## src/rtl/m23xx1024_mem_arbiter.sv

```systemverilog
`default_nettype none
// ============================================================================
// Module   : m23xx1024_mem_arbiter
// Purpose  : Two-port arbiter sharing one M23XX1024 serial SRAM controller
//            between the 8051 external-memory bridge (port 0) and the Si3000
//            audio sample DMA (port 1). Audio has fixed priority, bounded by a
//            starvation limit. A watchdog aborts transactions whose done
//            never arrives.
// Ports    : clk, reset (async, active-high)
//            req0/1, we0/1, addr0/1[16:0], wdata0/1[7:0]  - requester inputs
//            ack0/1, err, rdata[7:0]                       - requester outputs
//            mem_start, mem_we, mem_addr, mem_wdata, mem_abort - to controller
//            mem_done, mem_rdata                           - from controller
//            busy, grant[1:0]                              - status
// Revision : 1.0 - initial release
// ============================================================================
module m23xx1024_mem_arbiter #(
  parameter int MAX_CONSEC     = 4,
  parameter int TIMEOUT_CYCLES = 1023
) (
  input  logic        clk,
  input  logic        reset,
  input  logic        req0,
  input  logic        req1,
  input  logic        we0,
  input  logic        we1,
  input  logic [16:0] addr0,
  input  logic [16:0] addr1,
  input  logic [7:0]  wdata0,
  input  logic [7:0]  wdata1,
  output logic        ack0,
  output logic        ack1,
  output logic        err,
  output logic [7:0]  rdata,
  output logic        mem_start,
  output logic        mem_we,
  output logic [16:0] mem_addr,
  output logic [7:0]  mem_wdata,
  input  logic        mem_done,
  input  logic [7:0]  mem_rdata,
  output logic        mem_abort,
  output logic        busy,
  output logic [1:0]  grant
);

  // Starvation counter is at least 3 bits wide, wider if the limit needs it.
  localparam int CNT_W = ($clog2(MAX_CONSEC + 1) > 3) ? $clog2(MAX_CONSEC + 1) : 3;
  localparam int TMO_W = $clog2(TIMEOUT_CYCLES + 1);

  localparam logic [CNT_W-1:0] CONSEC_LIMIT = CNT_W'(MAX_CONSEC);
  // Counter value seen during the last permitted WAIT cycle.
  localparam logic [TMO_W-1:0] TMO_LAST     = TMO_W'(TIMEOUT_CYCLES - 1);

  typedef enum logic [1:0] {
    ST_IDLE  = 2'd0,
    ST_ISSUE = 2'd1,
    ST_WAIT  = 2'd2,
    ST_ACK   = 2'd3
  } state_t;

  state_t           state;
  logic [CNT_W-1:0] consec_cnt;
  logic [TMO_W-1:0] tmo_cnt;
  logic             timed_out;
  logic             pick1;

  // Port 1 wins unless port 0 is waiting and audio has used up its run.
  always_comb begin
    pick1 = req1 && !(req0 && (consec_cnt == CONSEC_LIMIT));
  end

  always_ff @(posedge clk or posedge reset) begin
    if (reset) begin
      state      <= ST_IDLE;
      consec_cnt <= '0;
      tmo_cnt    <= '0;
      timed_out  <= 1'b0;
      ack0       <= 1'b0;
      ack1       <= 1'b0;
      err        <= 1'b0;
      rdata      <= 8'h00;
      mem_start  <= 1'b0;
      mem_we     <= 1'b0;
      mem_addr   <= 17'h0;
      mem_wdata  <= 8'h00;
      mem_abort  <= 1'b0;
      busy       <= 1'b0;
      grant      <= 2'b00;
    end else begin
      // Pulse outputs default low; each is raised for exactly one cycle.
      mem_start <= 1'b0;
      mem_abort <= 1'b0;
      ack0      <= 1'b0;
      ack1      <= 1'b0;
      err       <= 1'b0;

      case (state)
        ST_IDLE: begin
          if (req0 || req1) begin
            if (pick1) begin
              grant     <= 2'b10;
              mem_we    <= we1;
              mem_addr  <= addr1;
              mem_wdata <= wdata1;
              if (req0) begin
                if (consec_cnt != {CNT_W{1'b1}}) begin
                  consec_cnt <= consec_cnt + 1'b1;
                end
              end else begin
                consec_cnt <= '0;
              end
            end else begin
              grant      <= 2'b01;
              mem_we     <= we0;
              mem_addr   <= addr0;
              mem_wdata  <= wdata0;
              consec_cnt <= '0;
            end
            mem_start <= 1'b1;
            busy      <= 1'b1;
            state     <= ST_ISSUE;
          end
        end

        ST_ISSUE: begin
          tmo_cnt   <= '0;
          timed_out <= 1'b0;
          state     <= ST_WAIT;
        end

        ST_WAIT: begin
          if (timed_out) begin
            // Abort pulse has been issued in the previous cycle; report now.
            ack0      <= grant[0];
            ack1      <= grant[1];
            err       <= 1'b1;
            rdata     <= 8'hFF;
            timed_out <= 1'b0;
            state     <= ST_ACK;
          end else if (mem_done) begin
            // Done takes precedence over a coincident expiry.
            ack0  <= grant[0];
            ack1  <= grant[1];
            err   <= 1'b0;
            rdata <= mem_rdata;
            state <= ST_ACK;
          end else if (tmo_cnt == TMO_LAST) begin
            mem_abort <= 1'b1;
            timed_out <= 1'b1;
          end else begin
            tmo_cnt <= tmo_cnt + 1'b1;
          end
        end

        ST_ACK: begin
          grant <= 2'b00;
          busy  <= 1'b0;
          state <= ST_IDLE;
        end

        default: begin
          grant <= 2'b00;
          busy  <= 1'b0;
          state <= ST_IDLE;
        end
      endcase
    end
  end

endmodule
`default_nettype wire

```

## config.mk

```make
export PLATFORM = ihp-sg13g2
export DESIGN_NAME = m23xx1024_mem_arbiter
export DESIGN_NICKNAME = d
export VERILOG_FILES = /design/src/rtl/m23xx1024_mem_arbiter.sv
export SDC_FILE = /design/constraint.sdc
export NUM_CORES = 1
export LEC_CHECK = 0
export ABC_CLOCK_PERIOD_IN_PS = 1500
export BUFFER_PORTS_ARGS = -buffer_cell sg13g2_buf_2
export CORE_ASPECT_RATIO = 1.5
export CORE_MARGIN = 22
export CORE_UTILIZATION = 46
export DETAILED_ROUTE_END_ITERATION = 6
export PLACE_DENSITY = 0.81
export SLEW_MARGIN = 20
export SYNTH_ARGS = -nofsm -noshare
export SYNTH_HDL_FRONTEND = slang
export SYNTH_SLANG_ARGS = --single-unit
```

## constraint.sdc

```tcl
create_clock -name clk -period 1.5 [get_ports clk]
set_input_delay 0.225 -clock clk [delete_from_list [all_inputs] [get_ports clk]]
set_output_delay 0.225 -clock clk [all_outputs]
set_load 0.1 [all_outputs]
```

Yosys cells after proc, flatten, opt, wreduce, memory -nomap -nowiden. Index checks and enable logic that the tools add are counted.

Input port bits: 65. Output and inout port bits: 42. Logic and storage cells: 79. Register bits: 58.

Mux-type cells: 36. Equality and inequality tests: 12. $add $sub $neg: 2. Reduce and logical (&&, ||, !) cells: 14.

Operators by type and width (count): $mux W10 (3); $mux W8 (3); $pmux W10 S2 (1); $mux W17 (1); $mux W1 (16); $add A10 B1 Y10 const B (1); $eq A10 B10 Y1 const B (1); $mux W2 (5); $mux W3 (3); $ne A2 B2 Y1 const B (4); $pmux W2 S4 (1); $reduce_and A2 Y1 (4); $ne A3 B3 Y1 const B (2); $reduce_bool A2 Y1 (3); $eq A2 B2 Y1 const B (2); $pmux W1 S2 (2); $pmux W2 S2 (1); $reduce_and A4 Y1 (1); $add A3 B1 Y3 const B (1); $eq A3 B3 Y1 const B (1); $ne A3 B2 Y1 const B (1); $reduce_and A3 Y1 (1); $eq A2 B1 Y1 const B (1); $logic_and A1 B1 Y1 (2); 3 further kinds (3).

Depth between registers and ports, before layout. Gate-level depths: netlist (run 1).

Depth after elaboration: 7. Gate-level depth with buffers: 7. Gate-level depth less buffers: 5.

Worst setup path after synthesis (run 1). OpenSTA, ideal clock, no wires.

Path type: register to register. Start point: reg consec_cnt[1]. End point: reg mem_addr[10]. Setup time: 126 ps. Buffers on the path: 2. Period minus slack after synthesis: 1032 ps. Cell stages (with the launch flop): 7. Slack: 468 ps. Arrival time: 906 ps. Required time: 1374 ps. Cells stage by stage: dfrbpq_1 > nand2b_1 > o21ai_1 > buf_4 > buf_8 > mux2_1 > mux2_1.

Word-level cells in the longest chain between the ends: 5.

RTL lines: start: declaration (RTL line 62) `logic [CNT_W-1:0] consec_cnt;`; start signal: assignment (RTL line 107) `consec_cnt <= consec_cnt + 1'b1;`; $eq A3 B3 Y1 (RTL line 69) `pick1 = req1 && !(req0 && (consec_cnt == CONSEC_LIMIT));`; $logic_and A1 B1 Y1 (RTL line 69); $logic_not A1 Y1 (RTL line 69); $logic_and A1 B1 Y1 (RTL line 69); $mux W17 (RTL line 100) `if (pick1) begin`; end signal: assignment (RTL line 103) `mem_addr <= addr1;`; end signal: assignment (RTL line 115) `mem_addr <= addr0;`; end: declaration (RTL line 37) `output logic [16:0] mem_addr,`.

No other way between the ends. A chain may end at the register's enable or synchronous reset.

Worst setup path after layout (run 1).
Start point: reg consec_cnt[0]. End point: reg mem_addr[12].

The elaborated chain is that of the path after synthesis.

==> results of run 1 <==
==> power by group <==
| group | switching (mW) | total (mW) | internal [mW] |
|---|---|---|---|
| Clock | 0.452 | 1.27 | 0.813 |
| Sequential | 0.216 | 3.12 | 2.90 |
| Combinational | 2.33 | 3.16 | 0.825 |
==> per-stage QoR <==
step           cell area (um^2)  instances  setup slack [ns]  power [mW]  utilization
5_1_grt                    6640        399             0.189        7.82        0.602
4_1_cts                    6640        399             0.256        7.60        0.602
2_1_floorplan              5150        252            0.0501        5.65            -
3_3_place_gp               6220        376             0.271        6.26        0.563
3_5_place_dp               6220        376             0.215        6.32        0.563
6_report                   6640        399             0.272        7.54        0.602
==> sequential cells by signal, summed over array words and instances (netlist names) <==
signal / cells
mem_start: 1
timed_out: 1
grant: 2
consec_cnt: 3
tmo_cnt: 10
state: 2
ack0: 1
rdata: 8
busy: 1
mem_addr: 17
mem_we: 1
mem_wdata: 8
mem_abort: 1
ack1: 1
err: 1
==> per-layer routing <==
layer | vias up | global-route usage | part of all wire
Metal1 | 1222 | - | -
Metal3 | 46 | 0.0919 | 0.36
Metal2 | 1025 | 0.199 | 0.61
Metal4 | 0 | 0.00143 | 0.026
Metal5 | - | 0 | 0
==> area by class of cell <==
type / instances / area, um^2
Fill cell: 580 / 4400
Inverter: 16 / 92.5
Clock inverter: 6 / 32.7
Timing Repair Buffer: 136 / 1220
Clock buffer: 17 / 392
Multi-Input combinational cell: 166 / 2070
Sequential cell: 58 / 2840
==> layout by cell type (no fill, tap or decap) <==
master    synthesis  routed
buf_2             5     110
dfrbpq_1         58      58
mux2_1           55      55
o21ai_1          33      33
buf_1             2      24
inv_1            15      21
buf_8             2      18
nand3_1          16      16
and2_1           11      11
nand2_1           9       9
nand2b_1          7       7
nor2_1            4       4
nand4_1           4       4
nor3_1            4       4
a21oi_1           4       4
nand3b_1          3       3
or3_1             3       3
and4_1            3       3
nor2b_1           2       2
nor4_2            2       2
or2_1             2       2
inv_4             1       1
nor3_2            1       1
nor2_2            1       1
a22oi_1           1       1
a21o_1            1       1
buf_4             3       1
==> logic make-up after synthesis <==
kind of cell / after synthesis
buffers and inverters: 28
multiplexers: 55
AO/OA/AOI/OAI: 39
AND/OR/NAND/NOR: 72
flip-flops: 58
==> worst reg2reg max path: stages, from the launching register on <==
cell and delay [ns]:
dfrbpq_1 0.22, nand2b_1 0.12, o21ai_1 0.14, buf_8 0.11, buf_1 0.20, mux2_1 0.21
mux2_1 0.11
==> worst paths after layout <==
| check | start | endpoint | slack, ns |
|---|---|---|---|
| max in group asynchronous | reset | rdata[1] | 0.87 |
| min in group asynchronous | reset | mem_addr[11] | 0.28 |
| min reg2reg | grant[1] | ack1 | 0.29 |
| min | mem_done | mem_abort | 0.06 |
| max reg2reg | consec_cnt[0] | mem_addr[12] | 0.27 |
| max | consec_cnt[0] | mem_addr[12] | 0.27 |
==> flow_metrics.env, run 1 <==
export IMPL_vias=2293
export IMPL_dp_hpwl_um=9150
export IMPL_finalMaxSlewViolations=0
export IMPL_yosysMostFrequentCell="dfrbpq_1"
export IMPL_worst_pin_slew_ns=0.281
export IMPL_synth_simple_area_share=0.138
export IMPL_drc=0
export IMPL_rsz0062_at_grt="false"
export IMPL_cts_setup_buffers=0
export IMPL_critical_path_required_ns=1.71
export IMPL_yosysTopAreaCell="dfrbpq_1"
export IMPL_routed_wl_metal4_um=298
export IMPL_holdWs_ns=0.0577
export IMPL_drv_fanout=1
export IMPL_die_w_um=130
export IMPL_core_area_mm2=0.0110
export IMPL_synth_mux_area_frac=0.194
export IMPL_crit_path_max_incr_delay_ns=0.22
export IMPL_wl_metal2_um=6980
export IMPL_cp_depth=6
export IMPL_path_class="reg2reg"
export IMPL_drive_gt1_frac=0.336
export IMPL_num_tap_cells=0
export IMPL_setup_viol=0
export IMPL_fin_skew_ns=0.00348
export IMPL_synth_seq_cells=58
export IMPL_synth_comb_area_leader="multiplexers"
export IMPL_die_y_um=174
export IMPL_netlist_area_leader_share=0.552
export IMPL_syn_num_nets=317
export IMPL_syn_area_mm2=0.00515
export IMPL_synth_warnings=1
export IMPL_routedWlPerCell_um=28.7
export IMPL_critPathTopFamily="multiplexers"
export IMPL_num_rows=34
export IMPL_slew_headroom=0.888
export IMPL_layout_min_cycle_time_ns=1.23
export IMPL_cts_tree="built"
export IMPL_wl_metal3_um=4170
export IMPL_postRouteAntennaNets=0
export IMPL_drv_cap=0
export IMPL_cpMaxStageDelayCell="dfrbpq_1"
export IMPL_htree_levels=4
export IMPL_clock_latency_ns=0.33
export IMPL_p_leak_nw=320
export IMPL_path_clk_slew_ns=0.03
export IMPL_syn_area_per_cell_um2=20.4
export IMPL_synth_cell_type_count=27
export IMPL_seq_area_frac_synth=0.552
export IMPL_ios=107
export IMPL_synthTopCellsByArea="dfrbpq_1 (55%), mux2_1 (19%), o21ai_1 (5.8%)"
export IMPL_port_buffers=106
export IMPL_grt_use_total=0.0696
export IMPL_final_nets=460
export IMPL_cts_hold_buffers=0
export IMPL_grt_first_pass_wirelength_um=16800
export IMPL_vias_per_cell=5.75
export IMPL_worstPathMaxFanout=8
export IMPL_insertedDiodeCount=0
export IMPL_drt_total_wl_um=11400
export IMPL_startpoint_type="flop"
export IMPL_synth_compound_area_frac=0.0697
export IMPL_area_delta_synth_final_pct=29.0
export IMPL_synth_top_flop_cell="dfrbpq_1"
export IMPL_clockBufferDepth=2
export IMPL_drt_iter0_drc=142
export IMPL_timing_fmax_mhz=814
export IMPL_crit_buf_inv=2
export IMPL_status="finished, violations left"
export IMPL_place_congestion=0.555
export IMPL_post_cts_resized=0
export IMPL_critPathArrivalTime_ns=1.44
export IMPL_synthCells=252
export IMPL_min_path_cells=2
export IMPL_initial_core_util=0.466
export IMPL_synthTopCellsByCount="dfrbpq_1 (58), mux2_1 (55), o21ai_1 (33)"
export IMPL_grt_overflow=0
export IMPL_cp_end_kind="flop"
export IMPL_synth_xor_area_frac=0
export IMPL_hold_violations=0
export IMPL_setup_tns_ns=0
export IMPL_first_pass_iters=4
export IMPL_hp_class="in2reg"
export IMPL_cts_made_buffers=17
export IMPL_antenna_found_initial=0
export IMPL_r2r_cells=6
export IMPL_root_buffer="buf_4"
export IMPL_clock_sinks=58
export IMPL_grt_max_degree=17
export IMPL_grt_pass1_vias=2317
export IMPL_violations="max-fanout violations"
export IMPL_powerDensity_mw_per_mm2=1140
export IMPL_fp_dieArea_mm2=0.0226
export IMPL_crit_top_cell="mux2_1"
export IMPL_crit_chain="nand2b_1 > o21ai_1 > buf_8 > buf_1 > mux2_1 > mux2_1"
export IMPL_ir_drop_mv=6.59
export IMPL_fin_crit_sh=0.819
Note: power is estimated with default switching activity, not from simulation.
==> run 2: changes to the inputs <==
--- a/config.mk
+++ b/config.mk
@@ -5,7 +5,8 @@
 export SDC_FILE = /design/constraint.sdc
 export NUM_CORES = 1
 export LEC_CHECK = 0
-export ABC_CLOCK_PERIOD_IN_PS = 1500
+export ABC_AREA = 1
+export ABC_CLOCK_PERIOD_IN_PS = 1000
 export BUFFER_PORTS_ARGS = -buffer_cell sg13g2_buf_2
 export CORE_ASPECT_RATIO = 1.5
 export CORE_MARGIN = 22
==> constraint.sdc (replaced) <==
create_clock -name clk -period 1 [get_ports clk]
set_input_delay 0.15 -clock clk [delete_from_list [all_inputs] [get_ports clk]]
set_output_delay 0.15 -clock clk [all_outputs]
set_load 0.1 [all_outputs]
==> flow_metrics.env, run 2 <==
export IMPL_cts_made_buffers=17
export IMPL_num_rows=33
export IMPL_fin_skew_ns=0.00226
export IMPL_port_buffers=106
export IMPL_cts_tree="built"
export IMPL_path_class="reg2reg"
export IMPL_initial_core_util=0.469
export IMPL_synth_warnings=1
export IMPL_vias_per_cell=5.25
export IMPL_use_metal4=0.00108
export IMPL_intPower_mw=6.80
export IMPL_min_from="addr1[2]"
export IMPL_setup_viol=2
export IMPL_rsz0062_at_grt="true"
export IMPL_synth_cell_type_count=23
export IMPL_insertedDiodeCount=0
export IMPL_core_area_mm2=0.0105
export IMPL_timing_rr_start="tmo_cnt[2]"
export IMPL_hold_violations=0
export IMPL_area_delta_synth_final_pct=44.4
export IMPL_largest_register="mem_addr"
export IMPL_syn_area_mm2=0.00494
export IMPL_nFillCells=505
export IMPL_cp_end_kind="flop"
export IMPL_final_area_mm2=0.00713
export IMPL_htree_levels=4
export IMPL_gr_usage_metal2=0.203
export IMPL_drv_fanout=1
export IMPL_drc=0
export IMPL_finalMaxSlewViolations=0
export IMPL_powerDensity_mw_per_mm2=1590
export IMPL_p_total_mw=11.3
export IMPL_num_tap_cells=0
export IMPL_ir_drop_mv=12.3
export IMPL_final_util=0.677
export IMPL_grt_pass1_vias=2588
export IMPL_final_nets=569
export IMPL_violations="max-fanout violations, negative setup slack"
export IMPL_gr_max_usage_layer="Metal2"
export IMPL_seq_area_frac_synth=0.575
export IMPL_first_pass_iters=4
export IMPL_hp_class="in2reg"
export IMPL_die_w_um=129
export IMPL_path_clk_slew_ns=0.03
export IMPL_drt_iter0_drc=153
export IMPL_seqPwrFrac=0.407
export IMPL_critPathArrivalTime_ns=1.23
export IMPL_final_cell_mix="buf_2 (115), nand2_1 (84), dfrbpq_1 (53), inv_1 (43), buf_1 (34)"
export IMPL_grt_overflow=0
export IMPL_place_congestion=0.575
export IMPL_largestRegisters="mem_addr x17, tmo_cnt x10"
export IMPL_timing_fmax_mhz=986
export IMPL_vias=2669
export IMPL_synthTopCellsByArea="dfrbpq_1 (58%), nand2_1 (13%), o21ai_1 (6.1%)"
export IMPL_power_frac_comb=0.427
export IMPL_slew_headroom=0.910
export IMPL_drt_total_wl_um=11500
export IMPL_layout_setup_ws_ns=-0.0141
export IMPL_startpoint_type="flop"
export IMPL_yosysTopAreaCell="dfrbpq_1"
export IMPL_gr_usage_metal3=0.0981
export IMPL_p_leak_nw=272
export IMPL_dp_hpwl_um=9260
export IMPL_yosysMostFrequentCell="nand2_1"
export IMPL_layout_min_cycle_time_ns=1.01
export IMPL_fp_dieArea_mm2=0.0220
export IMPL_clock_sinks=58
export IMPL_startpoint="tmo_cnt[2]"
export IMPL_drv_cap=0
export IMPL_syn_num_nets=383
export IMPL_holdWs_ns=0.0108
export IMPL_routedWlPerCell_um=22.7
export IMPL_placed_area_mm2=0.00619
export IMPL_clockBufferDepth=2
export IMPL_postRouteAntennaNets=0
export IMPL_largest_reg_flops=17
export IMPL_grt_first_pass_wirelength_um=16900
export IMPL_status="finished, violations left"
export IMPL_worstPathMaxFanout=4
export IMPL_synthTopCellsByCount="nand2_1 (90), dfrbpq_1 (58), inv_1 (39)"
export IMPL_synthCells=318
export IMPL_fin_crit_sh=1.01
export IMPL_drive_gt1_frac=0.346
export IMPL_worst_pin_slew_ns=0.226
export IMPL_die_y_um=171
export IMPL_netlist_area_leader_share=0.575
export IMPL_layout_commonest_cell="buf_2"
export IMPL_root_buffer="buf_4"
export IMPL_critical_path_required_ns=1.21
export IMPL_clockPowerShare=0.165
export IMPL_synth_top_flop_cell="dfrbpq_1"
export IMPL_p_sw_frac=0.400
export IMPL_clock_latency_ns=0.33
export IMPL_switchingPower_mw=4.53
export IMPL_ios=107
export IMPL_grt_use_total=0.0724
export IMPL_synth_seq_cells=58
export IMPL_syn_area_per_cell_um2=15.5
export IMPL_antenna_found_initial=0
export IMPL_grt_max_degree=17
==> run 2: routing by layer <==
metal / part of all wire / wire [um]
Metal3: 0.36 / 4200
Metal4: 0.024 / 280
Metal2: 0.61 / 7030
Metal5: 0.00061 / 7
==> run 2: stage by stage <==
stage	cells	setup TNS [ns]	setup slack, ns
3_5_place_dp	459	-0.444	-0.0443
5_1_grt	508	-0.429	-0.0720
6_report	508	-0.0251	-0.0141
3_3_place_gp	459	-0.174	-0.0190
2_1_floorplan	318	0	0.0999
4_1_cts	495	0	0.0109
==> run 2: worst paths after layout <==
path | endpoint | slack [ns] | cells past startpoint
max reg2reg | tmo_cnt[8] | -0.01 | 6
max | tmo_cnt[8] | -0.01 | 6
min | mem_addr[2] | 0.01 | 3
min reg2reg | ack1 | 0.30 | 2
min in group asynchronous | mem_addr[5] | 0.18 | 3
max in group asynchronous | mem_start | 0.64 | 4
==> run 2: power groups by stage <==
| stage | clock [mW] | combinational, mW | sequential [mW] |
|---|---|---|---|
| 6_report | 1.87 | 4.84 | 4.61 |
| 4_1_cts | 1.90 | 4.71 | 4.61 |
| 3_3_place_gp | 0 | 4.56 | 4.61 |
| 5_1_grt | 2.00 | 5.10 | 4.69 |
| 2_1_floorplan | 0 | 1.10 | 6.98 |
| 3_5_place_dp | 0 | 4.62 | 4.63 |
==> run 2: logic make-up after synthesis <==
group / Yosys count / share of synthesized area
AND/OR/NAND/NOR: 159 / 0.260
flip-flops: 58 / 0.575
AO/OA/AOI/OAI: 50 / 0.0940
buffers and inverters: 51 / 0.0709
==> run 2: timing repair <==
action | CTS | global route
resized for setup | 4 | 32
hold buffers | 11 | 5
setup endpoints to repair | 25 | 39
setup buffers | 2 | 9
hold endpoints to repair | 11 | 5
pin swaps | 1 | 8
==> run 2: layout make-up <==
type,instances,area [um^2],area share
clock buffers,17,392,0.0549
inverters,41,238,0.0333
repair buffers,177,1820,0.255
clock inverters,6,32.7,0.00458
flip-flops and latches,58,2850,0.400
multi-input cells,209,1800,0.253
==> run 2: worst max-delay path, cell delays in order (launching register included) <==
cell      delay, ns
dfrbpq_1       0.19
nand3_1        0.16
nor3_2         0.21
nand3_1        0.14
nand2_1        0.07
nand2_2        0.06
nor2b_1        0.08
==> run 3: changes to the inputs <==
--- a/config.mk
+++ b/config.mk
@@ -12,6 +12,7 @@
 export CORE_MARGIN = 22
 export CORE_UTILIZATION = 46
 export DETAILED_ROUTE_END_ITERATION = 6
+export HOLD_SLACK_MARGIN = 0.15
 export PLACE_DENSITY = 0.81
 export SLEW_MARGIN = 20
 export SYNTH_ARGS = -nofsm -noshare
==> flow_metrics.env, run 3 (same netlist as run 2, synthesis figures left out) <==
export IMPL_finalMaxSlewViolations=0
export IMPL_ff_latch_area_mm2=0.00285
export IMPL_intPower_mw=6.88
export IMPL_crit_path_max_incr_delay_ns=0.20
export IMPL_ios=107
export IMPL_drt_iter0_drc=181
export IMPL_initial_core_util=0.469
export IMPL_port_buffers=106
export IMPL_fp_dieArea_mm2=0.0220
export IMPL_insertedDiodeCount=0
export IMPL_multi_input_comb_area_mm2=0.00182
export IMPL_power_frac_comb=0.436
export IMPL_num_tap_cells=0
export IMPL_cts_tree="built"
export IMPL_grt_max_degree=17
export IMPL_drv_cap=0
export IMPL_vias_per_cell=5.56
export IMPL_final_cell_mix="buf_2 (121), nand2_1 (80), dlygate4sd3_1 (61), dfrbpq_1 (53), inv_1 (43)"
export IMPL_clockPowerShare=0.162
export IMPL_routedWlPerCell_um=25.8
export IMPL_seqPwrFrac=0.401
export IMPL_grt_use_total=0.0843
export IMPL_r2r_end="mem_addr[14]"
export IMPL_slew_headroom=0.906
export IMPL_final_nets=614
export IMPL_root_buffer="buf_4"
export IMPL_grt_overflow=0
export IMPL_powerDensity_mw_per_mm2=1470
export IMPL_grt_pass1_vias=2897
export IMPL_fin_crit_sh=1.04
export IMPL_switchingPower_mw=4.70
export IMPL_hp_class="in2reg"
export IMPL_cts_made_buffers=17
export IMPL_layout_setup_ws_ns=-0.0417
export IMPL_drv_fanout=1
export IMPL_drt_total_wl_um=14300
export IMPL_worstPathMaxFanout=6
export IMPL_cpMaxStageDelayCell="dfrbpq_2"
export IMPL_rsz0062_at_grt="true"
export IMPL_fin_skew_ns=0.00299
export IMPL_layout_min_cycle_time_ns=1.04
export IMPL_r2r_cells=7
export IMPL_setup_viol=3
export IMPL_antenna_found_initial=0
export IMPL_nFillCells=434
export IMPL_min_path_cells=5
export IMPL_critPathTopFamily="compound AO/OA/AOI/OAI gates"
export IMPL_clock_sinks=58
export IMPL_path_class="reg2reg"
export IMPL_core_area_mm2=0.0105
export IMPL_timing_rr_start="state[0]"
export IMPL_worst_pin_slew_ns=0.236
export IMPL_grt_first_pass_wirelength_um=19700
export IMPL_layout_commonest_cell="buf_2"
export IMPL_place_congestion=0.575
export IMPL_final_util=0.748
export IMPL_hold_path_end="consec_cnt[0]"
export IMPL_postRouteAntennaNets=0
export IMPL_holdWs_ns=0.162
export IMPL_status="finished, violations left"
export IMPL_ir_drop_mv=13.9
export IMPL_hold_violations=0
export IMPL_die_y_um=171
export IMPL_clock_latency_ns=0.33
export IMPL_critical_path_required_ns=1.18
export IMPL_timing_fmax_mhz=960
export IMPL_cp_end_kind="flop"
export IMPL_critPathArrivalTime_ns=1.22
export IMPL_violations="max-fanout violations, negative setup slack"
export IMPL_vias=3074
export IMPL_p_leak_nw=246
export IMPL_first_pass_iters=5
export IMPL_num_rows=33
export IMPL_startpoint_type="flop"
export IMPL_crit_chain="nor2_2 > o21ai_1 > nor2_2 > buf_8 > buf_2 > a22oi_1 > o21ai_1"
export IMPL_drive_gt1_frac=0.333
export IMPL_largestRegisters="mem_addr x17, tmo_cnt x10"
export IMPL_dp_hpwl_um=9260
export IMPL_largest_reg_flops=17
export IMPL_clockBufferDepth=2
export IMPL_min_from="req0"
export IMPL_p_sw_frac=0.406
export IMPL_path_clk_slew_ns=0.03
export IMPL_drc=0
export IMPL_die_w_um=129
export IMPL_crit_buf_inv=2
export IMPL_largest_register="mem_addr"
export IMPL_area_delta_synth_final_pct=59.6
export IMPL_r2r_setup_slack_ns=-0.04
export IMPL_htree_levels=4
==> run 3: changes by cell type in the layout (fill, tap and decap cells not counted) <==
cell and delta:
nand2_2 +4, buf_8 -3, buf_16 +1, dlygate4sd3_1 +45
buf_1 -4, buf_2 +6, nand2_1 -4
==> run 3: power by group through the flow <==
stage	registers (mW)	clock network, mW	logic [mW]
finish	4.65	1.88	5.06
floorplan	6.98	0	1.10
global placement	4.61	0	4.56
global route	4.71	2.00	5.30
CTS	4.61	1.90	4.82
detailed placement	4.63	0	4.62
==> run 3: final cells by class <==
cell class	count	area share
inverters	41	0.0302
multi-input cells	209	0.231
repair buffers	222	0.324
flip-flops and latches	58	0.362
clock buffers	17	0.0497
clock inverters	6	0.00414
==> run 3: what timing repair did <==
action,4_1_cts,5_1_grt
setup buffers,2,9
hold buffers,61,0
pin swaps,1,8
setup endpoints to repair,25,39
endpoints found under the hold margin,37,0
gates resized for setup,4,39
==> run 3: worst register-to-register path: stages, from the launching register on <==
cell and delay, ns:
dfrbpq_2 0.20, nor2_2 0.08, o21ai_1 0.14, nor2_2 0.13, buf_8 0.12, buf_2 0.08
a22oi_1 0.07, o21ai_1 0.08
==> run 3: metal layers <==
metal   part of all wire  routed length [um]  vias up  track usage
Metal5           0.00021                   3        -            0
Metal4             0.074                1060        4      0.00778
Metal3              0.33                4760      162        0.107
Metal2              0.59                8450     1371        0.240
Metal1                 -                   -     1537            -
==> run 3: per-stage QoR <==
stage	TNS [ns]	setup slack, ns	std cells	instance area [um^2]	total power [mW]
after CTS	0	0.0108	545	7660	11.3
after detailed placement	-0.444	-0.0443	459	6190	9.26
after global placement	-0.174	-0.0190	459	6190	9.17
final	-0.0610	-0.0417	553	7880	11.6
after global routing	-0.824	-0.108	553	7880	12.0
after floorplan	0	0.0999	318	4940	8.09
==> run 3: worst max-delay path by stage <==
stage	from	endpoint	slack, ns	cells past startpoint
2_1_floorplan	state[0]	tmo_cnt[5]	0.1	8
3_3_place_gp	state[0]	mem_addr[0]	-0.02	6
3_5_place_dp	state[0]	mem_wdata[1]	-0.04	6
4_1_cts	state[1]	mem_wdata[2]	0.01	7
5_1_grt	state[0]	mem_addr[14]	-0.11	7
6_report	state[0]	mem_addr[14]	-0.04	7
